This design was run with a modified .lib file in place of the original IHP SG13G2 PDK's. Gate delays, capacitances and power were changed (see the excerpt below), so these are not the results of the original IHP SG13G2. The PDK's .lef, .gds and wire RC files are unchanged.

`config.mk`:
```
export PLATFORM = ihp-sg13g2
export DESIGN_NAME = uart_tx_mmio
export DESIGN_NICKNAME = d
export VERILOG_FILES = /design/src/rtl/uart_tx_mmio.sv
export SDC_FILE = /design/constraint.sdc
export NUM_CORES = 1
export LEC_CHECK = 0
export BUFFER_PORTS_ARGS = -buffer_cell sg13g2_buf_2
export CORE_MARGIN = 22
export CORE_UTILIZATION = 50
export CTS_CLUSTER_SIZE = 6
export DETAILED_ROUTE_END_ITERATION = 8
export GPL_ROUTABILITY_DRIVEN = 0
export LIB_FILES = /design/modified/sg13g2_stdcell_typ_1p20V_25C.lib
export MAX_ROUTING_LAYER = Metal4
export PLACE_DENSITY = 0.77
export SLEW_MARGIN = 20
export SYNTH_ARGS = -nofsm -noshare
export SYNTH_HDL_FRONTEND = slang
export SYNTH_SLANG_ARGS = --single-unit
```
`constraint.sdc`:
```
create_clock -name clk -period 3.9 [get_ports clk]
set_input_delay 0.195 -clock clk [delete_from_list [all_inputs] [get_ports clk]]
set_output_delay 0.195 -clock clk [all_outputs]
set_load 0.02 [all_outputs]
```
`src/rtl/uart_tx_mmio.sv`:
```
`default_nettype none
// +----------------------------------------------------------------------+
// | uart_tx_mmio: MMIO byte sink with a TX FIFO and an 8N1 serializer.   |
// | Revision: 1.0                                                        |
// +----------------------------------------------------------------------+
module uart_tx_mmio #(
  parameter int CLKS_PER_BIT = 16,
  parameter int FIFO_DEPTH   = 8
) (
  input  logic        clk,
  input  logic        reset,
  input  logic        ip_wr,
  input  logic [7:0]  ip_wr_data,
  input  logic        ip_rd,
  output logic [31:0] op_status,
  output logic        op_tx
);

  localparam int c_PTR_W  = $clog2(FIFO_DEPTH);
  localparam int c_CNT_W  = c_PTR_W + 1;
  localparam int c_BAUD_W = (CLKS_PER_BIT > 1) ? $clog2(CLKS_PER_BIT) : 1;

  localparam logic [c_CNT_W-1:0]  c_FULL      = c_CNT_W'(FIFO_DEPTH);
  localparam logic [c_BAUD_W-1:0] c_BAUD_LAST = c_BAUD_W'(CLKS_PER_BIT - 1);

  localparam logic [1:0] c_IDLE  = 2'd0;
  localparam logic [1:0] c_START = 2'd1;
  localparam logic [1:0] c_DATA  = 2'd2;
  localparam logic [1:0] c_STOP  = 2'd3;

  logic [7:0]          r_mem [FIFO_DEPTH];
  logic [c_PTR_W-1:0]  r_wr_ptr;
  logic [c_PTR_W-1:0]  r_rd_ptr;
  logic [c_CNT_W-1:0]  r_count;
  logic                r_overflow;

  logic [1:0]          r_state;
  logic [c_BAUD_W-1:0] r_baud;
  logic [2:0]          r_bit_idx;
  logic [7:0]          r_shift;
  logic                r_tx;

  logic w_baud_done;
  logic w_pop;
  logic w_push;
  logic w_tx_ready;
  logic w_tx_idle;

  assign w_baud_done = (r_baud == c_BAUD_LAST);
  // A pop happens when the serializer is ready to start a frame: from idle, or at the
  // final stop-bit cycle so the next start bit follows with no gap.
  assign w_pop  = (r_count != '0) &&
                  ((r_state == c_IDLE) || ((r_state == c_STOP) && w_baud_done));
  assign w_push = ip_wr && ((r_count != c_FULL) || w_pop);

  assign w_tx_ready = (r_count != c_FULL);
  assign w_tx_idle  = (r_state == c_IDLE) && (r_count == '0);
  assign op_status  = {29'b0, r_overflow, w_tx_idle, w_tx_ready};
  assign op_tx      = r_tx;

  always_ff @(posedge clk) begin
    if (w_push) begin
      r_mem[r_wr_ptr] <= ip_wr_data;
    end
  end

  always_ff @(posedge clk or posedge reset) begin
    if (reset) begin
      r_wr_ptr   <= '0;
      r_rd_ptr   <= '0;
      r_count    <= '0;
      r_overflow <= 1'b0;
    end else begin
      if (w_push) begin
        r_wr_ptr <= r_wr_ptr + c_PTR_W'(1);
      end
      if (w_pop) begin
        r_rd_ptr <= r_rd_ptr + c_PTR_W'(1);
      end
      case ({w_push, w_pop})
        2'b10:   r_count <= r_count + c_CNT_W'(1);
        2'b01:   r_count <= r_count - c_CNT_W'(1);
        default: r_count <= r_count;
      endcase
      // A dropped write outranks a same-cycle status read.
      if (ip_wr && !w_push) begin
        r_overflow <= 1'b1;
      end else if (ip_rd) begin
        r_overflow <= 1'b0;
      end
    end
  end

  always_ff @(posedge clk or posedge reset) begin
    if (reset) begin
      r_state   <= c_IDLE;
      r_baud    <= '0;
      r_bit_idx <= '0;
      r_shift   <= '0;
      r_tx      <= 1'b1;
    end else begin
      case (r_state)
        c_IDLE: begin
          r_tx <= 1'b1;
          if (w_pop) begin
            r_shift <= r_mem[r_rd_ptr];
            r_tx    <= 1'b0;
            r_baud  <= '0;
            r_state <= c_START;
          end
        end
        c_START: begin
          if (w_baud_done) begin
            r_baud    <= '0;
            r_tx      <= r_shift[0];
            r_bit_idx <= '0;
            r_state   <= c_DATA;
          end else begin
            r_baud <= r_baud + c_BAUD_W'(1);
          end
        end
        c_DATA: begin
          if (w_baud_done) begin
            r_baud <= '0;
            if (r_bit_idx == 3'd7) begin
              r_tx    <= 1'b1;
              r_state <= c_STOP;
            end else begin
              r_shift   <= {1'b0, r_shift[7:1]};
              r_tx      <= r_shift[1];
              r_bit_idx <= r_bit_idx + 3'd1;
            end
          end else begin
            r_baud <= r_baud + c_BAUD_W'(1);
          end
        end
        c_STOP: begin
          if (w_baud_done) begin
            r_baud <= '0;
            if (w_pop) begin
              r_shift <= r_mem[r_rd_ptr];
              r_tx    <= 1'b0;
              r_state <= c_START;
            end else begin
              r_state <= c_IDLE;
            end
          end else begin
            r_baud <= r_baud + c_BAUD_W'(1);
          end
        end
        default: r_state <= c_IDLE;
      endcase
    end
  end

endmodule
`default_nettype wire
```
`ihp-sg13g2_excerpts/config.mk`:
```
# Excerpt of ihp-sg13g2/config.mk
# A value set with ?= is a default, which the design's own settings replace.
export DONT_USE_CELLS += \
sg13g2_lgcp_1 \
sg13g2_sighold \
sg13g2_slgcp_1 \
sg13g2_dfrbp_2
export MIN_ROUTING_LAYER    ?= Metal2
export MAX_ROUTING_LAYER    ?= Metal5
```
`ihp-sg13g2_excerpts/tech.lef`:
```
# Excerpt of ihp-sg13g2/lef/sg13g2_tech.lef
LAYER Metal1
  TYPE ROUTING ;
  DIRECTION HORIZONTAL ;
  PITCH 0.42 ;
  WIDTH 0.16 ;
END Metal1
LAYER Metal2
  TYPE ROUTING ;
  DIRECTION VERTICAL ;
  PITCH 0.48 ;
  WIDTH 0.20 ;
END Metal2
LAYER Metal3
  TYPE ROUTING ;
  DIRECTION HORIZONTAL ;
  PITCH 0.42 ;
  WIDTH 0.20 ;
END Metal3
LAYER Metal4
  TYPE ROUTING ;
  DIRECTION VERTICAL ;
  PITCH 0.48 ;
  WIDTH 0.20 ;
END Metal4
LAYER Metal5
  TYPE ROUTING ;
  DIRECTION HORIZONTAL ;
  PITCH 0.42 ;
  WIDTH 0.20 ;
END Metal5
# Excerpt of ihp-sg13g2/lef/sg13g2_stdcell.lef
SITE CoreSite
  CLASS CORE ;
  SIZE 0.48 BY 3.78 ;
END CoreSite
```
`ihp-sg13g2_excerpts/setRC.tcl`:
```
# Excerpt of ihp-sg13g2/setRC.tcl
# Resistance in kohm and capacitance in pF, per um of wire. Final timing uses extracted values instead.
set_layer_rc -layer Metal2 -resistance 2.53519E-03 -capacitance 1.69121E-04
set_layer_rc -layer Metal3 -resistance 1.54329E-03 -capacitance 1.82832E-04
set_layer_rc -layer Metal4 -resistance 6.31424E-04 -capacitance 1.66454E-04
set_layer_rc -layer Metal5 -resistance 6.84051E-04 -capacitance 8.57431E-05
set_wire_rc -signal -resistance 2.07259E-03 -capacitance 1.73072E-04
set_wire_rc -clock -resistance 2.48603E-03 -capacitance 1.44812E-04
```
`ihp-sg13g2_excerpts/modified/cells.lib`:
```
/* Modified .lib (not the original IHP SG13G2 values) */
/* Excerpt of the modified library that the flow read. Cells: for some kinds of gate, the type with
   the most instances after synthesis of the first run. It also covers part of the worst setup path
   after layout of the first run. Some of that path's arcs have their delay table, with only the
   index points near the path's slews and loads. Where several tables fit an arc's edges, the
   slowest sets its delay; tables that set no delay on this path are left out. The other tables are
   samples, cut to their first index points. Everything else is left out. */
/* /design/modified/sg13g2_stdcell_typ_1p20V_25C.lib (modified) */
library (sg13g2_stdcell_typ_1p20V_25C) {
  delay_model : table_lookup;
  capacitive_load_unit (1,pf);
  leakage_power_unit : "1pW";
  time_unit : "1ns";
  voltage_unit : "1V";
  nom_voltage : 1.2;
  power_lut_template (POWER_7x7ds1) {
    variable_1 : input_transition_time;
    variable_2 : total_output_net_capacitance;
  }
  lu_table_template (TIMING_DELAY_7x7ds1) {
    variable_1 : input_net_transition;
    variable_2 : total_output_net_capacitance;
  }
  power_lut_template (passive_POWER_7x1ds1) {
    variable_1 : input_transition_time;
  }
  cell (sg13g2_a21oi_1) {
    area : 9.072;
    cell_leakage_power : 130.504;
    pin (Y) {
      direction : "output";
      function : "!((A1*A2)+B1)";
    }
    pin (A1) {
      direction : "input";
      capacitance : 0.00274267;
      rise_capacitance : 0.00271719;
      fall_capacitance : 0.00276815;
    }
    pin (A2) {
      direction : "input";
      capacitance : 0.00277504;
      rise_capacitance : 0.0028172;
      fall_capacitance : 0.00273288;
    }
    pin (B1) {
      direction : "input";
      capacitance : 0.00261924;
      rise_capacitance : 0.00268341;
      fall_capacitance : 0.00255509;
    }
  }
  cell (sg13g2_a221oi_1) {
    area : 14.5152;
    pin (Y) {
      direction : "output";
      function : "!((A1*A2)+(B1*B2)+C1)";
      timing () {
        related_pin : "B2";
        timing_sense : negative_unate;
        timing_type : combinational;
        when : "(A1 * !A2 * B1 * !C1)";
        cell_rise (TIMING_DELAY_7x7ds1) {
          index_1 ("0.174, 0.3294, 0.6408");
          index_2 ("0.0234, 0.039, 0.0648, 0.108");
          values ( \
            "0.484574, 0.667785, 0.969602, 1.47478", \
            "0.553265, 0.739839, 1.0428, 1.54793", \
            "0.673113, 0.875119, 1.18939, 1.6985" \
          );
        }
      }
    }
    pin (A1) {
      direction : "input";
      capacitance : 0.00269956;
      rise_capacitance : 0.00267654;
      fall_capacitance : 0.00272258;
    }
    pin (A2) {
      direction : "input";
      capacitance : 0.00273225;
      rise_capacitance : 0.00277619;
      fall_capacitance : 0.00268831;
    }
    pin (B1) {
      direction : "input";
      capacitance : 0.00266132;
      rise_capacitance : 0.00265375;
      fall_capacitance : 0.00266889;
    }
    pin (B2) {
      direction : "input";
      capacitance : 0.00274874;
      rise_capacitance : 0.00280758;
      fall_capacitance : 0.00268991;
    }
    pin (C1) {
      direction : "input";
      capacitance : 0.00259887;
      rise_capacitance : 0.00266937;
      fall_capacitance : 0.00252837;
    }
  }
  cell (sg13g2_and2_1) {
    area : 9.072;
    cell_leakage_power : 88.0704;
    pin (X) {
      direction : "output";
      function : "(A*B)";
      timing () {
        related_pin : "A";
        timing_sense : positive_unate;
        timing_type : combinational;
        cell_rise (TIMING_DELAY_7x7ds1) {
          index_1 ("0.0186, 0.0966, 0.174");
          index_2 ("0.001, 0.0234");
          values ( \
            "0.0828719, 0.168853", \
            "0.123109, 0.210306", \
            "0.149514, 0.237744" \
          );
        }
      }
    }
    pin (A) {
      direction : "input";
      capacitance : 0.00226288;
      rise_capacitance : 0.00226449;
      fall_capacitance : 0.00226126;
    }
    pin (B) {
      direction : "input";
      capacitance : 0.00225715;
      rise_capacitance : 0.00230465;
      fall_capacitance : 0.00220964;
    }
  }
  cell (sg13g2_buf_1) {
    area : 7.2576;
    cell_leakage_power : 77.2219;
    pin (X) {
      direction : "output";
      function : "A";
      timing () {
        related_pin : "A";
        timing_sense : positive_unate;
        timing_type : combinational;
        cell_rise (TIMING_DELAY_7x7ds1) {
          index_1 ("0.3294, 0.6408, 1.263");
          index_2 ("0.0234, 0.039, 0.0648");
          values ( \
            "0.352705, 0.428364, 0.552967", \
            "0.433274, 0.508284, 0.632728", \
            "0.548399, 0.623273, 0.746724" \
          );
        }
      }
      internal_power () {
        related_pin : "A";
        rise_power (POWER_7x7ds1) {
          index_1 ("0.0186, 0.0966");
          index_2 ("0.001, 0.0234");
          values ( \
            "0.00628586, 0.00673686", \
            "0.00598735, 0.00635702" \
          );
        }
      }
    }
    pin (A) {
      direction : "input";
      capacitance : 0.0027387;
      rise_capacitance : 0.0027742;
      fall_capacitance : 0.0027032;
    }
  }
  cell (sg13g2_dfrbpq_1) {
    area : 48.9888;
    cell_leakage_power : 546.252;
    pin (Q) {
      direction : "output";
      function : "IQ";
      timing () {
        related_pin : "CLK";
        timing_sense : non_unate;
        timing_type : rising_edge;
        cell_rise (TIMING_DELAY_7x7ds1) {
          index_1 ("0.0186, 0.0966");
          index_2 ("0.0234, 0.039");
          values ( \
            "0.301316, 0.360226", \
            "0.353195, 0.412262" \
          );
        }
      }
    }
    pin (CLK) {
      direction : "input";
      capacitance : 0.00232653;
      rise_capacitance : 0.00249425;
      fall_capacitance : 0.00213085;
      internal_power () {
        rise_power (passive_POWER_7x1ds1) {
          index_1 ("0.0186, 0.0966");
          values ( \
            "0.0108259, 0.0104473" \
          );
        }
      }
    }
    pin (D) {
      direction : "input";
      capacitance : 0.00119248;
      rise_capacitance : 0.00118401;
      fall_capacitance : 0.00120096;
    }
    pin (RESET_B) {
      direction : "input";
      capacitance : 0.00427279;
      rise_capacitance : 0.00428114;
      fall_capacitance : 0.00426584;
    }
    ff (IQ,IQN) {
      clear : "RESET_B'";
      clocked_on : "CLK";
      next_state : "D";
    }
  }
  cell (sg13g2_inv_1) {
    area : 5.4432;
    cell_leakage_power : 52.2927;
    pin (Y) {
      direction : "output";
      function : "!(A)";
      timing () {
        related_pin : "A";
        timing_sense : negative_unate;
        timing_type : combinational;
        cell_rise (TIMING_DELAY_7x7ds1) {
          index_1 ("0.0186, 0.0966, 0.174");
          index_2 ("0.001, 0.0234");
          values ( \
            "0.0374278, 0.154512", \
            "0.0724968, 0.23183", \
            "0.0900159, 0.293075" \
          );
        }
      }
    }
    pin (A) {
      direction : "input";
      capacitance : 0.00318287;
      rise_capacitance : 0.00324031;
      fall_capacitance : 0.00312544;
    }
  }
  cell (sg13g2_mux2_1) {
    area : 18.144;
    cell_leakage_power : 253.729;
    pin (X) {
      direction : "output";
      function : "(!S*A0)+(S*A1)";
      timing () {
        related_pin : "S";
        timing_sense : negative_unate;
        timing_type : combinational;
        when : "(A0 * !A1)";
        cell_rise (TIMING_DELAY_7x7ds1) {
          index_1 ("0.6408, 1.263");
          index_2 ("0.001, 0.0234, 0.039");
          values ( \
            "0.297124, 0.383455, 0.437626", \
            "0.361304, 0.448284, 0.502558" \
          );
        }
      }
      internal_power () {
        related_pin : "S";
        rise_power (POWER_7x7ds1) {
          index_1 ("0.0186, 0.0966, 0.174");
          index_2 ("0.001, 0.0234, 0.039");
          values ( \
            "0.00971214, 0.0101194, 0.0101488", \
            "0.00961441, 0.010001, 0.0100635", \
            "0.00958103, 0.00989186, 0.00995777" \
          );
        }
      }
    }
    pin (A0) {
      direction : "input";
      capacitance : 0.00308641;
      rise_capacitance : 0.00313354;
      fall_capacitance : 0.00303927;
    }
    pin (A1) {
      direction : "input";
      capacitance : 0.00320192;
      rise_capacitance : 0.00324886;
      fall_capacitance : 0.00315498;
    }
    pin (S) {
      direction : "input";
      capacitance : 0.00560584;
      rise_capacitance : 0.00565721;
      fall_capacitance : 0.00555447;
    }
  }
  cell (sg13g2_nand2_1) {
    area : 7.2576;
    cell_leakage_power : 92.62;
    pin (Y) {
      direction : "output";
      function : "!(A*B)";
    }
    pin (A) {
      direction : "input";
      capacitance : 0.00230874;
      rise_capacitance : 0.00234211;
      fall_capacitance : 0.00227538;
    }
    pin (B) {
      direction : "input";
      capacitance : 0.0023825;
      rise_capacitance : 0.00247682;
      fall_capacitance : 0.00228816;
    }
  }
  cell (sg13g2_nand4_1) {
    area : 10.8864;
    pin (Y) {
      direction : "output";
      function : "!(A*B*C*D)";
      timing () {
        related_pin : "D";
        timing_sense : negative_unate;
        timing_type : combinational;
        cell_fall (TIMING_DELAY_7x7ds1) {
          index_1 ("0.0186, 0.0966, 0.174");
          index_2 ("0.001, 0.0234");
          values ( \
            "0.163424, 0.513953", \
            "0.214324, 0.57127", \
            "0.249205, 0.617469" \
          );
        }
      }
    }
    pin (A) {
      direction : "input";
      capacitance : 0.00229682;
      rise_capacitance : 0.00232198;
      fall_capacitance : 0.00227166;
    }
    pin (B) {
      direction : "input";
      capacitance : 0.00240827;
      rise_capacitance : 0.00248558;
      fall_capacitance : 0.00233095;
    }
    pin (C) {
      direction : "input";
      capacitance : 0.00242326;
      rise_capacitance : 0.00251074;
      fall_capacitance : 0.00233578;
    }
    pin (D) {
      direction : "input";
      capacitance : 0.00239947;
      rise_capacitance : 0.00249702;
      fall_capacitance : 0.00230194;
    }
  }
  cell (sg13g2_nor2_1) {
    area : 7.2576;
    cell_leakage_power : 77.1189;
    pin (Y) {
      direction : "output";
      function : "!(A+B)";
      timing () {
        related_pin : "A";
        timing_sense : negative_unate;
        timing_type : combinational;
        cell_rise (TIMING_DELAY_7x7ds1) {
          index_1 ("0.0186, 0.0966, 0.174");
          index_2 ("0.001, 0.0234");
          values ( \
            "0.0520154, 0.214417", \
            "0.0813571, 0.25301", \
            "0.0973003, 0.286683" \
          );
        }
      }
    }
    pin (A) {
      direction : "input";
      capacitance : 0.00258458;
      rise_capacitance : 0.00256035;
      fall_capacitance : 0.0026088;
    }
    pin (B) {
      direction : "input";
      capacitance : 0.0024812;
      rise_capacitance : 0.00254385;
      fall_capacitance : 0.00241854;
    }
  }
  cell (sg13g2_o21ai_1) {
    area : 9.072;
    cell_leakage_power : 164.632;
    pin (Y) {
      direction : "output";
      function : "!((A1+A2)*B1)";
      timing () {
        related_pin : "A1";
        timing_sense : negative_unate;
        timing_type : combinational;
        cell_fall (TIMING_DELAY_7x7ds1) {
          index_1 ("0.174, 0.3294, 0.6408");
          index_2 ("0.039, 0.0648, 0.108");
          values ( \
            "0.356269, 0.496731, 0.729192", \
            "0.428936, 0.57799, 0.814889", \
            "0.54583, 0.716288, 0.973803" \
          );
        }
      }
    }
    pin (A1) {
      direction : "input";
      capacitance : 0.00330412;
      rise_capacitance : 0.0033949;
      fall_capacitance : 0.00321334;
    }
    pin (A2) {
      direction : "input";
      capacitance : 0.00327379;
      rise_capacitance : 0.00345699;
      fall_capacitance : 0.00309059;
    }
    pin (B1) {
      direction : "input";
      capacitance : 0.00314544;
      rise_capacitance : 0.00323363;
      fall_capacitance : 0.00305725;
    }
  }
  cell (sg13g2_or2_1) {
    area : 9.072;
    cell_leakage_power : 119.491;
    pin (X) {
      direction : "output";
      function : "(A+B)";
      timing () {
        related_pin : "A";
        timing_sense : positive_unate;
        timing_type : combinational;
        cell_rise (TIMING_DELAY_7x7ds1) {
          index_1 ("0.0186, 0.0966, 0.174");
          index_2 ("0.001, 0.0234, 0.039");
          values ( \
            "0.0614397, 0.133352, 0.180694", \
            "0.101948, 0.174431, 0.22183", \
            "0.128072, 0.201502, 0.248857" \
          );
        }
      }
    }
    pin (A) {
      direction : "input";
      capacitance : 0.00293781;
      rise_capacitance : 0.00292657;
      fall_capacitance : 0.00294905;
    }
    pin (B) {
      direction : "input";
      capacitance : 0.00273357;
      rise_capacitance : 0.00279526;
      fall_capacitance : 0.00267187;
    }
  }
  cell (sg13g2_tiehi) {
    area : 7.2576;
    cell_leakage_power : 58.0661;
    pin (L_HI) {
      direction : "output";
      function : "1";
    }
  }
  cell (sg13g2_xnor2_1) {
    area : 14.5152;
    cell_leakage_power : 163.604;
    pin (Y) {
      direction : "output";
      function : "!(A^B)";
      timing () {
        related_pin : "A";
        timing_sense : non_unate;
        timing_type : combinational;
        cell_rise (TIMING_DELAY_7x7ds1) {
          index_1 ("0.0186, 0.0966");
          index_2 ("0.001, 0.0234");
          values ( \
            "0.0641874, 0.21997", \
            "0.0966866, 0.257928" \
          );
        }
      }
    }
    pin (A) {
      direction : "input";
      capacitance : 0.00444121;
      rise_capacitance : 0.00446743;
      fall_capacitance : 0.00441499;
    }
    pin (B) {
      direction : "input";
      capacitance : 0.00401976;
      rise_capacitance : 0.00403659;
      fall_capacitance : 0.00400294;
    }
  }
}
```
(results with the modified .lib)
# Use of the excerpt's cells after synthesis of the first run
[synth_cell_usage]
columns = ["cell_type", "count", "total_area_um2"]
rows = [
  ["mux2_1", 112, 2032.1],
  ["dfrbpq_1", 93, 4556.0],
  ["buf_1", 48, 348.4],
  ["o21ai_1", 22, 199.6],
  ["nand2_1", 15, 108.9],
  ["nor2_1", 12, 87.1],
  ["xnor2_1", 10, 145.2],
  ["inv_1", 8, 43.5],
  ["a21oi_1", 6, 54.4],
  ["and2_1", 3, 27.2],
  ["nand4_1", 2, 21.8],
  ["or2_1", 2, 18.1],
  ["a221oi_1", 1, 14.5],
  ["tiehi", 1, 7.3],
  ["other types (16)", 62, 968.9],
  ["total", 397, 8632.9],
]

# Worst setup path after layout of the first run, arc by arc
# Extracted parasitics: loads include the wires, and delays are computed at the effective capacitance, not at the whole load.
[layout_launch]
path_type = "flip-flop to flip-flop"
launch_clk_at_ns = 0.6894
[layout_arcs]
columns = ["cell_type", "pins", "edge_in_out", "input_wire_delay_ns", "input_slew_ns", "load_cap_pF", "arc_delay_ns"]
rows = [
  ["dfrbpq_1", "CLK -> Q", "rise -> rise", 0.0000, 0.0733, 0.0241, 0.3401],
  ["nand4_1", "D -> Y", "rise -> fall", 0.0002, 0.1410, 0.0093, 0.3695],
  ["a221oi_1", "B2 -> Y", "fall -> rise", 0.0001, 0.2799, 0.0393, 0.7196],
  ["buf_1", "A -> X", "rise -> rise", 0.0009, 0.7217, 0.0261, 0.4612],
  ["o21ai_1", "A1 -> Y", "rise -> fall", 0.0001, 0.2058, 0.0850, 0.6210],
  ["mux2_1", "S -> X", "fall -> rise", 0.0026, 0.6483, 0.0055, 0.3151],
]
[layout_capture]
arrival_ns = 3.5199
required_ns = 4.4223
setup_slack_ns = 0.9024

(results with the modified .lib)
==> results of run 1 <==
## registers in the layout, indices dropped and copies added (netlist names)
signal / flops
r_mem: 64
r_shift: 8
r_baud: 4
r_count: 4
r_bit_idx: 3
r_rd_ptr: 3
r_wr_ptr: 3
r_state: 2
op_tx: 1
r_overflow: 1
## through the flow
step           setup WS (ns)  cells
2_1_floorplan           1.81    488
3_3_place_gp           0.983    458
3_5_place_dp           0.880    458
4_1_cts                0.839    487
5_1_grt                0.540    487
6_report               0.902    487
## worst reg2reg max path: cells and delay by family, from the launching register on
| kind | cells | stage delay (ns) |
|---|---|---|
| buf+inv | 1 | 0.46 |
| mux | 1 | 0.32 |
| flops | 1 | 0.34 |
| compound gates | 2 | 1.34 |
| simple gates | 1 | 0.37 |
## cell families (layout without fill, tap and decap cells)
logic type | count (synthesis) | count (layout) | share of synthesized area
compound gates | 31 | 31 | 0.0340
other cells | 2 | 93 | 0.00168
buf+inv | 73 | 72 | 0.0736
mux | 121 | 121 | 0.275
simple gates | 64 | 64 | 0.0660
flops | 93 | 93 | 0.528
xor+xnor | 13 | 13 | 0.0219
## power by group
part	switching, mW	internal [mW]
Clock	0.224	0.367
Combinational	0.389	0.678
Sequential	0.206	1.86
Total	0.819	2.91
## final cells by class
class | instances | area, sq um | share of cell area
flip-flops and latches | 93 | 4560 | 0.477
inverters | 8 | 43.5 | 0.00456
clock buffers | 20 | 414 | 0.0433
multi-input cells | 229 | 3430 | 0.359
repair buffers | 44 | 428 | 0.0449
tie cells | 93 | 675 | 0.0707
## synthesized netlist by cell type, types with 4 or more instances
cell,instances,area (sq um)
sg13g2_buf_4,11,160
sg13g2_dfrbpq_1,93,4560
sg13g2_nand2b_1,7,63.5
sg13g2_mux2_1,112,2030
sg13g2_inv_1,8,43.5
sg13g2_nor2_1,12,87.1
sg13g2_nand2_1,15,109
sg13g2_nor3_1,8,72.6
sg13g2_buf_2,4,36.3
sg13g2_o21ai_1,22,200
sg13g2_buf_1,48,348
sg13g2_nand3_1,7,63.5
sg13g2_mux4_1,9,343
sg13g2_xnor2_1,10,145
sg13g2_a21oi_1,6,54.4
## per-layer routing
| metal | GRT usage | up-vias | share of wire |
|---|---|---|---|
| Metal3 | 0.0914 | 33 | 0.42 |
| Metal5 | - | - | 0 |
| Metal4 | 0 | 0 | 0.018 |
| Metal1 | - | 1527 | - |
| Metal2 | 0.156 | 1319 | 0.56 |
## worst max-delay path by stage
stage | start | end | slack, ns | cells past startpoint
after global placement | r_baud[2]$_DFFE_PP0P_ | r_mem[2][4]$_DFFE_PP_ | 0.98 | 5
after global routing | r_baud[2]$_DFFE_PP0P_ | r_mem[2][2]$_DFFE_PP_ | 0.54 | 5
final | r_baud[2]$_DFFE_PP0P_ | r_mem[2][2]$_DFFE_PP_ | 0.90 | 5
after CTS | r_baud[2]$_DFFE_PP0P_ | r_mem[2][2]$_DFFE_PP_ | 0.84 | 5
after detailed placement | r_baud[2]$_DFFE_PP0P_ | r_mem[2][2]$_DFFE_PP_ | 0.88 | 5
after floorplan | r_baud[2]$_DFFE_PP0P_ | r_rd_ptr[2]$_DFFE_PP0P_ | 1.81 | 7
## cells in the final DEF (no fill, tap or decap), types with 9 or more instances in the layout
cell type and count:
sg13g2_buf_1 23, sg13g2_tiehi 64, sg13g2_mux2_1 112, sg13g2_tielo 29
sg13g2_mux4_1 9, sg13g2_nand2_1 15, sg13g2_o21ai_1 22, sg13g2_dfrbpq_1 93
sg13g2_xnor2_1 10, sg13g2_buf_2 15, sg13g2_buf_8 16, sg13g2_nor2_1 12
sg13g2_dlygate4sd3_1 9
==> results.ini, run 1 <==
[placed_design]
placed_cell_area_sq_um = 8980
port_buffer_cells = 15
post-dp-hpwl_mm = 9.57

[clocking]
cts_repair_resize_count = 0
clock_transition_time_at_the_flip_flop_clock_pins_of_the_worst_setup_and_hold_paths_ns = 0.07
worstSkewPairLatency_ns = 0.69
clock_sinks = 93
cts.hold.buffers_added = 9
clockRootBuffer = sg13g2_buf_4
cts_buffer_depth = 2
number_of_buffers_added_for_setup_after_cts = 0
cts_tree = done
cts_max_level = 4
numCtsBuffers = 17

[worst_setup_path]
r2r_setup_slk_ns = 0.90
slowest_delay_ns = 0.72
cp_top_family = compound AO/OA/AOI/OAI gates
critPathCaptureType = flip-flop
timing.critical_path.arrival_ns = 3.52
startpoint_type = flip-flop
critPathBufInv = 1
worst-endpoint-required_ns = 4.42
critical_path.cell_chain = nand4_1 > a221oi_1 > buf_1 > o21ai_1 > mux2_1
timing.rr.start = r_baud[2]$_DFFE_PP0P_
criticalPathCategory = flip-flop to flip-flop
critPathSlowestCell = sg13g2_a221oi_1
worstReg2RegEnd = r_mem[2][2]$_DFFE_PP_
timing.reg2reg.worst_path_depth = 5
worstPathMaxFanout = 8

[drt]
postRouteWirelength_mm = 13.1
dr.pass1.iters = 4
remaining_drc_errors = 0
vias = 2879
vias_per_cell = 5.91
dr_wl_metal4_microns = 235
wire_per_inst_microns = 26.9
first_iter_violations = 171
dr_wl_metal3_mm = 5.51
wl_metal2_mm = 7.35
detail-route-antenna-nets = 0

[layout]
final_layout_size_suffix_gt1_frac = 0.0698
area_growth_syn_to_layout_pct = 10.6
fillers = 844
utilization = 0.567
nets = 498
final_cell_area_sq_um = 9540
antenna-diode-count = 0

[timing]
report.final.hold_viol_count = 0
min_period_over_period = 0.769
hold-worst-slack_ns = 0.0489
worstMarginPinSlew_ns = 1.21
slew_viols_final = 0
max_freq_mhz = 334
setup_total_negative_slack_ns = 0
drv_fanout = 1
skew_ns = 0.00444
final_setup_violation_count = 0
final_period_minus_worst_setup_slack_ns = 3.00
setup_repair_after_global_routing_missed_its_margin = false
timing.slew.headroom = 0.519

[worst_hold_path]
min_path_type = input port to asynchronous set/reset pin

[global_route]
track_usage = 0.0832
grt_pass1_wl_mm = 20.7
via_count_of_the_first_global_routing_pass = 3058
maximum_number_of_pins_on_one_net_before_global_route_repair = 17
overflow = 0
antenna_violations_before_repair = 0

[pwr]
power.ir.vdd_worst_mv = 5.77
power.density_nw_per_um2 = 391
p_leak_nw = 517
finalPower_mw = 3.73

[floorplan]
start_util = 0.513
die_width_microns = 175
fp.dieArea_sq_um = 30800
design.core.area_sq_um = 16800
tapcell.inserted = 0
floorplan.die.height_microns = 175
rows = 34
floorplan.io_pins = 45

[logic_synthesis]
ys_types = 30
netlist_instances = 397
yosysWarningCount = 1
synth-seq-area-share = 0.528
ys_seq_elements = 93
synth-main-ff-cell = sg13g2_dfrbpq_1
syn-mean-instance-area_sq_um = 21.7
synth_area_sq_um = 8630

[outcome]
outcome = finished with violations
violations = fanout limit

[job]
cap_violations = 0

Power figures use the tool's default switching activity.
==> inputs of run 2 (changes only) <==
ABC_AREA = 1   (was default)
PLACE_DENSITY = 0.8   (was 0.77)
clock period = 2.6 ns   (was 3.9 ns; I/O delays follow)
(results with the modified .lib)
==> results.ini, run 2 <==
[outcome]
outcome = finished with violations  ; unchanged
violations = fanout limit  ; unchanged

[logic_synthesis]
synth_top_area_cells = sg13g2_dfrbpq_1 (55%), sg13g2_a21oi_1 (9.5%), sg13g2_nor2_1 (8.4%), sg13g2_inv_1 (4.2%), sg13g2_buf_1 (3.5%)  ; was sg13g2_dfrbpq_1 (53%), sg13g2_mux2_1 (24%), sg13g2_buf_1 (4.0%), sg13g2_mux4_1 (4.0%), sg13g2_o21ai_1 (2.3%)
syn-mean-instance-area_sq_um = 15.7  ; was 21.7 sq um
synth_area_sq_um = 8330  ; was 8630 sq um
synth_top_cell_area_share = 0.547  ; was 0.528
synth-main-ff-cell = sg13g2_dfrbpq_1  ; unchanged
most_frequent_cells_after_synthesis = sg13g2_nor2_1 (96), sg13g2_dfrbpq_1 (93), sg13g2_a21oi_1 (87), sg13g2_inv_1 (64), sg13g2_buf_1 (40)  ; was sg13g2_mux2_1 (112), sg13g2_dfrbpq_1 (93), sg13g2_buf_1 (48), sg13g2_o21ai_1 (22), sg13g2_nand2_1 (15)
ys_seq_elements = 93  ; unchanged
yosysWarningCount = 1  ; unchanged
yosysTopAreaCell = sg13g2_dfrbpq_1  ; unchanged
ys_types = 32  ; was 30
netlist_instances = 530  ; was 397
yosys.cell_count.top_type = sg13g2_nor2_1  ; was sg13g2_mux2_1
synth-seq-area-share = 0.547  ; was 0.528

[worst_setup_path]
cp_top_family = simple AND/OR/NAND/NOR gates  ; was compound AO/OA/AOI/OAI gates
timing.critical_path.arrival_ns = 2.91  ; was 3.52 ns
worst-endpoint-required_ns = 3.11  ; was 4.42 ns
worstReg2RegEnd = r_mem[1][7]$_DFFE_PP_  ; was r_mem[2][2]$_DFFE_PP_
timing.reg2reg.worst_path_depth = 13  ; was 5
critical_path.cell_chain = nand2_2 > nor3_2 > nor2_2 > nor2_2 > nor2_1 > nor2b_2 > inv_4 > nor2_2 > inv_2 > nor3_2 > buf_2 > nor2_1 > a21oi_1  ; was nand4_1 > a221oi_1 > buf_1 > o21ai_1 > mux2_1
critPathBufInv = 3  ; was 1
criticalPathCategory = flip-flop to flip-flop  ; unchanged
crit_path_start = r_baud[0]$_DFFE_PP0P_  ; was r_baud[2]$_DFFE_PP0P_
crit_path_end = r_mem[1][7]$_DFFE_PP_  ; was r_mem[2][2]$_DFFE_PP_
timing.rr.start = r_baud[0]$_DFFE_PP0P_  ; was r_baud[2]$_DFFE_PP0P_
worst-path-stages = 13  ; was 5
critPathCaptureType = flip-flop  ; unchanged
cell_type_with_the_highest_occurrence_count_on_the_critical_path = sg13g2_nor2_2
startpoint_type = flip-flop  ; unchanged
r2r_setup_slk_ns = 0.20  ; was 0.90 ns
worstPathMaxFanout = 6  ; was 8
slowest_delay_ns = 0.32  ; was 0.72 ns
critPathSlowestCell = sg13g2_dfrbpq_1  ; was sg13g2_a221oi_1

[global_route]
antenna_violations_before_repair = 0  ; unchanged
via_count_of_the_first_global_routing_pass = 3739  ; was 3,058
grt_pass1_wl_mm = 24.0  ; was 20.7 mm
overflow = 0  ; unchanged
maximum_number_of_pins_on_one_net_before_global_route_repair = 17  ; unchanged
track_usage = 0.0957  ; was 0.0832

[timing]
timing.slew.headroom = 0.772  ; was 0.519
drv_fanout = 1  ; unchanged
skew_ns = 0.00905  ; was 0.00444 ns
max_freq_mhz = 417  ; was 334 MHz
report.final.hold_viol_count = 0  ; unchanged
final_period_minus_worst_setup_slack_ns = 2.40  ; was 3.00 ns
slew_viols_final = 0  ; unchanged
final_setup_violation_count = 0  ; unchanged
hold-worst-slack_ns = 0.427  ; was 0.0489 ns
worstMarginPinSlew_ns = 0.572  ; was 1.21 ns
setup_total_negative_slack_ns = 0  ; unchanged
min_period_over_period = 0.922  ; was 0.769

[layout]
nets = 673  ; was 498
layout_commonest_cell = sg13g2_nor2_1  ; was sg13g2_mux2_1
fillers = 843  ; was 844
max_flop_register = r_mem  ; unchanged
flip_flop_count_of_the_largest_register_after_layout = 64  ; unchanged
area_growth_syn_to_layout_pct = 15.8  ; was 10.6%
antenna-diode-count = 0  ; unchanged
biggestRegsByFlops = r_mem (64), r_shift (8)  ; unchanged
utilization = 0.601  ; was 0.567
final_cell_area_sq_um = 9650  ; was 9540 sq um
final_cell_mix = sg13g2_nor2_1 (96), sg13g2_dfrbpq_1 (93), sg13g2_a21oi_1 (87)  ; was sg13g2_mux2_1 (112), sg13g2_dfrbpq_1 (93), sg13g2_tiehi (64)
final_layout_size_suffix_gt1_frac = 0.0861  ; was 0.0698

[clocking]
cts_max_level = 4  ; unchanged
clock_transition_time_at_the_flip_flop_clock_pins_of_the_worst_setup_and_hold_paths_ns = 0.08  ; was 0.07 ns
clockRootBuffer = sg13g2_buf_4  ; unchanged
worstSkewPairLatency_ns = 0.69  ; about the same
cts_buffer_depth = 2  ; unchanged
numCtsBuffers = 17  ; unchanged
clock_sinks = 93  ; unchanged
cts_tree = done  ; unchanged

[drt]
detail-route-antenna-nets = 0  ; unchanged
postRouteWirelength_mm = 15.0  ; was 13.1 mm
wire_per_inst_microns = 22.7  ; was 26.9 microns
vias = 3739  ; was 2,879
first_iter_violations = 233  ; was 171
remaining_drc_errors = 0  ; unchanged
vias_per_cell = 5.65  ; was 5.91
dr.pass1.iters = 4  ; unchanged

[floorplan]
floorplan.io_pins = 45  ; unchanged
fp.dieArea_sq_um = 30000  ; was 30,800 sq um
tapcell.inserted = 0  ; unchanged
start_util = 0.519  ; was 0.513
design.core.area_sq_um = 16000  ; was 16,800 sq um
rows = 33  ; was 34
die_width_microns = 173  ; was 175 microns
floorplan.die.height_microns = 173  ; was 175 microns

[job]
cap_violations = 0  ; unchanged

[worst_hold_path]
min_path_type = flip-flop to flip-flop  ; was input port to asynchronous set/reset pin
hold_depth = 2

[pwr]
p_leak_nw = 448  ; was 517 nW
clock_power_share = 0.170  ; was 0.159
share_seq_of_total_power = 0.576  ; was 0.555
power.density_nw_per_um2 = 542  ; was 391 nW/um^2
switching_share = 0.278  ; was 0.220
net-switching-power_mw = 1.45  ; was 0.819 mW
p_int_mw = 3.77  ; was 2.91 mW
power.ir.vdd_worst_mv = 4.42  ; was 5.77 mV
combPwrFrac = 0.253  ; was 0.286

[placed_design]
placed_cell_area_sq_um = 8950  ; was 8980 sq um
post-dp-hpwl_mm = 11.5  ; was 9.57 mm
port_buffer_cells = 15  ; unchanged

run 2: per-stage QoR:
step                      instances  power, mW  setup WS, ns
after global placement          623       4.22         0.274
after global routing            662       5.53      -0.00604
after floorplan                 621       3.90         0.504
final                           662       5.23         0.202
after detailed placement        623       4.32        0.0955
after CTS                       654       5.22        0.0146
run 2: worst min-delay path by stage:
stage	start	endpoint	slack [ns]
after CTS	r_mem[2][5]$_DFFE_PP_	r_mem[2][5]$_DFFE_PP_	0.43
after global routing	r_mem[2][5]$_DFFE_PP_	r_mem[2][5]$_DFFE_PP_	0.44
after detailed placement	r_mem[3][5]$_DFFE_PP_	r_mem[3][5]$_DFFE_PP_	0.39
after floorplan	ip_wr	r_overflow$_DFFE_PP0P_	0.32
final	r_mem[3][5]$_DFFE_PP_	r_mem[3][5]$_DFFE_PP_	0.43
after global placement	r_mem[7][6]$_DFFE_PP_	r_mem[7][6]$_DFFE_PP_	0.39
run 2: cells by family (layout without fill, tap and decap cells):
kind of cell              count (synthesis)  in the layout  synth area share
other                                     2             93           0.00174
AOI/OAI and AO/OA                       149            149             0.175
and+or+nand+nor                         154            154             0.151
xor gates and xnor gates                 14             14            0.0244
DFF                                      93             93             0.547
buffers and inverters                   117            158            0.0980
muxes                                     1              1           0.00218
run 2: worst register-to-register path: cells and delay by family (launching register included):
kind	cells	stage delay, ns
AOI/OAI and AO/OA	1	0.09
buffers and inverters	3	0.52
DFF	1	0.32
and+or+nand+nor	9	1.29
run 2: repair_timing:
action                                 in CTS  in global routing
hold buffers                               11                  0
resized for setup                           2                  8
pin swaps                                   0                  3
endpoints found under the hold margin      51                  0
setup buffers                               0                  8
setup endpoints to repair                   2                 47
run 2: cell type report:
type,instances,area [sq um],share of cell area
timing repair buffer,70,677,0.0702
clock buffer,20,414,0.0429
sequential,93,4560,0.472
inverter,68,381,0.0395
tie,93,675,0.0700
multi-input combinational,318,2940,0.305
run 2: metal layers:
metal   routed length [microns]  global-route usage
Metal5                        0                   -
Metal4                      649             0.00389
Metal3                     6130               0.103
Metal2                     8260               0.178
run 2: power by group through the flow:
stage | clock [mW] | combinational, mW | sequential [mW]
5_1_grt | 0.951 | 1.52 | 3.06
3_3_place_gp | 0 | 1.19 | 3.03
4_1_cts | 0.908 | 1.30 | 3.01
3_5_place_dp | 0 | 1.28 | 3.05
2_1_floorplan | 0 | 0.949 | 2.95
6_report | 0.890 | 1.32 | 3.01
==> inputs of run 3 (changes only) <==
PLACE_DENSITY = 0.76   (was 0.8)
(results with the modified .lib)
==> results.ini, run 3 (synthesized netlist as in run 2, its figures left out) <==
[drt]
first_iter_violations = 210  ; was 233
vias_per_cell = 5.64  ; was 5.65
remaining_drc_errors = 0  ; unchanged
postRouteWirelength_mm = 14.4  ; was 15.0 mm
dr.pass1.iters = 5  ; was 4
wire_per_inst_microns = 21.9  ; was 22.7 microns
vias = 3711  ; was 3,739
detail-route-antenna-nets = 0  ; unchanged

[global_route]
track_usage = 0.0908  ; was 0.0957
antenna_violations_before_repair = 0  ; unchanged
grt_pass1_wl_mm = 22.9  ; was 24.0 mm
via_count_of_the_first_global_routing_pass = 3666  ; was 3,739
maximum_number_of_pins_on_one_net_before_global_route_repair = 17  ; unchanged
overflow = 0  ; unchanged

[layout]
flip_flop_count_of_the_largest_register_after_layout = 64  ; unchanged
final_layout_size_suffix_gt1_frac = 0.0881  ; was 0.0861
layout.area.seq_sq_um = 4560  ; unchanged
nets = 669  ; was 673
max_flop_register = r_mem  ; unchanged
multi_input_area_sq_um = 2940  ; unchanged
final_cell_mix = sg13g2_nor2_1 (96), sg13g2_dfrbpq_1 (93), sg13g2_a21oi_1 (87)  ; unchanged
utilization = 0.598  ; was 0.601
area_growth_syn_to_layout_pct = 15.1  ; was 15.8%
fillers = 843  ; unchanged
layout_commonest_cell = sg13g2_nor2_1  ; unchanged
antenna-diode-count = 0  ; unchanged
biggestRegsByFlops = r_mem (64), r_shift (8)  ; unchanged

[worst_setup_path]
critPathCaptureType = flip-flop  ; unchanged
timing.rr.start = r_baud[0]$_DFFE_PP0P_  ; unchanged
worstReg2RegEnd = r_mem[0][4]$_DFFE_PP_  ; was r_mem[1][7]$_DFFE_PP_
worstPathMaxFanout = 6  ; unchanged
cell_type_with_the_highest_occurrence_count_on_the_critical_path = sg13g2_nor2_1  ; was sg13g2_nor2_2
critPathSlowestCell = sg13g2_dfrbpq_1  ; unchanged
r2r_setup_slk_ns = 0.18  ; was 0.20 ns
cp_top_family = simple AND/OR/NAND/NOR gates  ; unchanged
critPathBufInv = 3  ; unchanged
worst-endpoint-required_ns = 3.11  ; about the same
timing.reg2reg.worst_path_depth = 13  ; unchanged
slowest_delay_ns = 0.32  ; about the same
critical_path.cell_chain = nand2_2 > nor3_2 > nor2_2 > nor2_2 > nor2_1 > nor2b_2 > inv_4 > nor2_1 > inv_1 > nor3_2 > buf_2 > nor2_1 > a21oi_1  ; was nand2_2 > nor3_2 > nor2_2 > nor2_2 > nor2_1 > nor2b_2 > inv_4 > nor2_2 > inv_2 > nor3_2 > buf_2 > nor2_1 > a21oi_1
startpoint_type = flip-flop  ; unchanged
timing.critical_path.arrival_ns = 2.93  ; was 2.91 ns
criticalPathCategory = flip-flop to flip-flop  ; unchanged

[clocking]
cts_max_level = 4  ; unchanged
cts_tree = done  ; unchanged
clock_transition_time_at_the_flip_flop_clock_pins_of_the_worst_setup_and_hold_paths_ns = 0.07  ; was 0.08 ns
numCtsBuffers = 17  ; unchanged
clockRootBuffer = sg13g2_buf_4  ; unchanged
cts_buffer_depth = 2  ; unchanged
worstSkewPairLatency_ns = 0.69  ; about the same
clock_sinks = 93  ; unchanged

[pwr]
share_seq_of_total_power = 0.579  ; was 0.576
net-switching-power_mw = 1.43  ; was 1.45 mW
power.density_nw_per_um2 = 543  ; was 542 nW/um^2
combPwrFrac = 0.251  ; was 0.253
p_int_mw = 3.78  ; was 3.77 mW
switching_share = 0.274  ; was 0.278
p_leak_nw = 452  ; was 448 nW
clock_power_share = 0.170  ; about the same
power.ir.vdd_worst_mv = 4.68  ; was 4.42 mV

[placed_design]
port_buffer_cells = 15  ; unchanged
post-dp-hpwl_mm = 11.1  ; was 11.5 mm

[timing]
report.final.hold_viol_count = 0  ; unchanged
skew_ns = 0.00809  ; was 0.00905 ns
slew_viols_final = 0  ; unchanged
timing.slew.headroom = 0.810  ; was 0.772
worstMarginPinSlew_ns = 0.476  ; was 0.572 ns
final_period_minus_worst_setup_slack_ns = 2.42  ; was 2.40 ns
min_period_over_period = 0.932  ; was 0.922
setup_total_negative_slack_ns = 0  ; unchanged
hold-worst-slack_ns = 0.0368  ; was 0.427 ns
drv_fanout = 1  ; unchanged
final_setup_violation_count = 0  ; unchanged
max_freq_mhz = 413  ; was 417 MHz

[outcome]
violations = fanout limit  ; unchanged
outcome = finished with violations  ; unchanged

[floorplan]
start_util = 0.519  ; unchanged
floorplan.io_pins = 45  ; unchanged
fp.dieArea_sq_um = 30000  ; unchanged
die_width_microns = 173  ; unchanged
rows = 33  ; unchanged
floorplan.die.height_microns = 173  ; unchanged
design.core.area_sq_um = 16000  ; unchanged
tapcell.inserted = 0  ; unchanged

[worst_hold_path]
hold_depth = 3  ; was 2
min_path_type = input port to flip-flop  ; was flip-flop to flip-flop
destination_of_the_worst_hold_path = r_mem[0][1]$_DFFE_PP_  ; was r_mem[3][5]$_DFFE_PP_
timing.hold.worst.start = ip_wr_data[1]  ; was r_mem[3][5]$_DFFE_PP_

[job]
cap_violations = 0  ; unchanged

-- run 3: cell types whose count changed in the layout (fill, tap and decap cells not counted) --
| cell | delta |
|---|---|
| sg13g2_buf_1 | -3 |
| sg13g2_buf_2 | +3 |
| sg13g2_buf_4 | -2 |
| sg13g2_dlygate4sd3_1 | -2 |
-- run 3: worst max-delay path by stage --
stage	to	depth (start not counted)	slack, ns	startpoint
CTS	r_mem[0][6]$_DFFE_PP_	13	0.08	r_baud[0]$_DFFE_PP0P_
detailed placement	r_mem[0][6]$_DFFE_PP_	13	0.15	r_baud[0]$_DFFE_PP0P_
floorplan	r_mem[3][6]$_DFFE_PP_	13	0.50	r_baud[0]$_DFFE_PP0P_
global route	r_mem[0][4]$_DFFE_PP_	13	-0.004	r_baud[0]$_DFFE_PP0P_
finish	r_mem[0][4]$_DFFE_PP_	13	0.18	r_baud[0]$_DFFE_PP0P_
global placement	r_mem[7][4]$_DFFE_PP_	13	0.34	r_baud[0]$_DFFE_PP0P_
-- run 3: power by group through the flow --
stage | clock network, mW | logic, mW | registers (mW)
after global routing | 0.955 | 1.50 | 3.06
after global placement | 0 | 1.20 | 3.03
after floorplan | 0 | 0.949 | 2.95
final | 0.885 | 1.31 | 3.01
after CTS | 0.906 | 1.28 | 3.01
after detailed placement | 0 | 1.26 | 3.05
-- run 3: area by class of cell --
type | instances | share of cell area
sequential | 93 | 0.475
timing repair buffer | 66 | 0.0647
multi-input combinational | 318 | 0.307
inverter | 68 | 0.0397
clock buffer | 20 | 0.0431
tie | 93 | 0.0704
-- run 3: timing repair --
| item | in CTS | in global routing |
|---|---|---|
| endpoints found under the setup margin | 0 | 25 |
| endpoints found under the hold margin | 52 | 0 |
| hold buffers | 9 | 0 |
| setup buffers | 0 | 3 |
| resized for setup | 0 | 6 |
-- run 3: tightest hold or removal path: cells and delay by family --
kind,cells,cell delay [ns]
compound gates,1,0.14
buf+inv,2,0.37
-- run 3: layer usage --
metal / track usage / wire, microns
Metal2: 0.167 / 7760
Metal3: 0.102 / 6160
Metal4: 0 / 468
Metal5: - / 0
-- run 3: metrics by stage --
| step | std cells | total power [mW] | instance area [sq um] | setup WS, ns |
|---|---|---|---|---|
| 4_1_cts | 655 | 5.19 | 9540 | 0.0783 |
| 3_3_place_gp | 626 | 4.23 | 8980 | 0.336 |
| 3_5_place_dp | 626 | 4.30 | 8980 | 0.146 |
| 2_1_floorplan | 621 | 3.90 | 8990 | 0.504 |
| 6_report | 658 | 5.20 | 9590 | 0.178 |
| 5_1_grt | 658 | 5.51 | 9590 | -0.00413 |
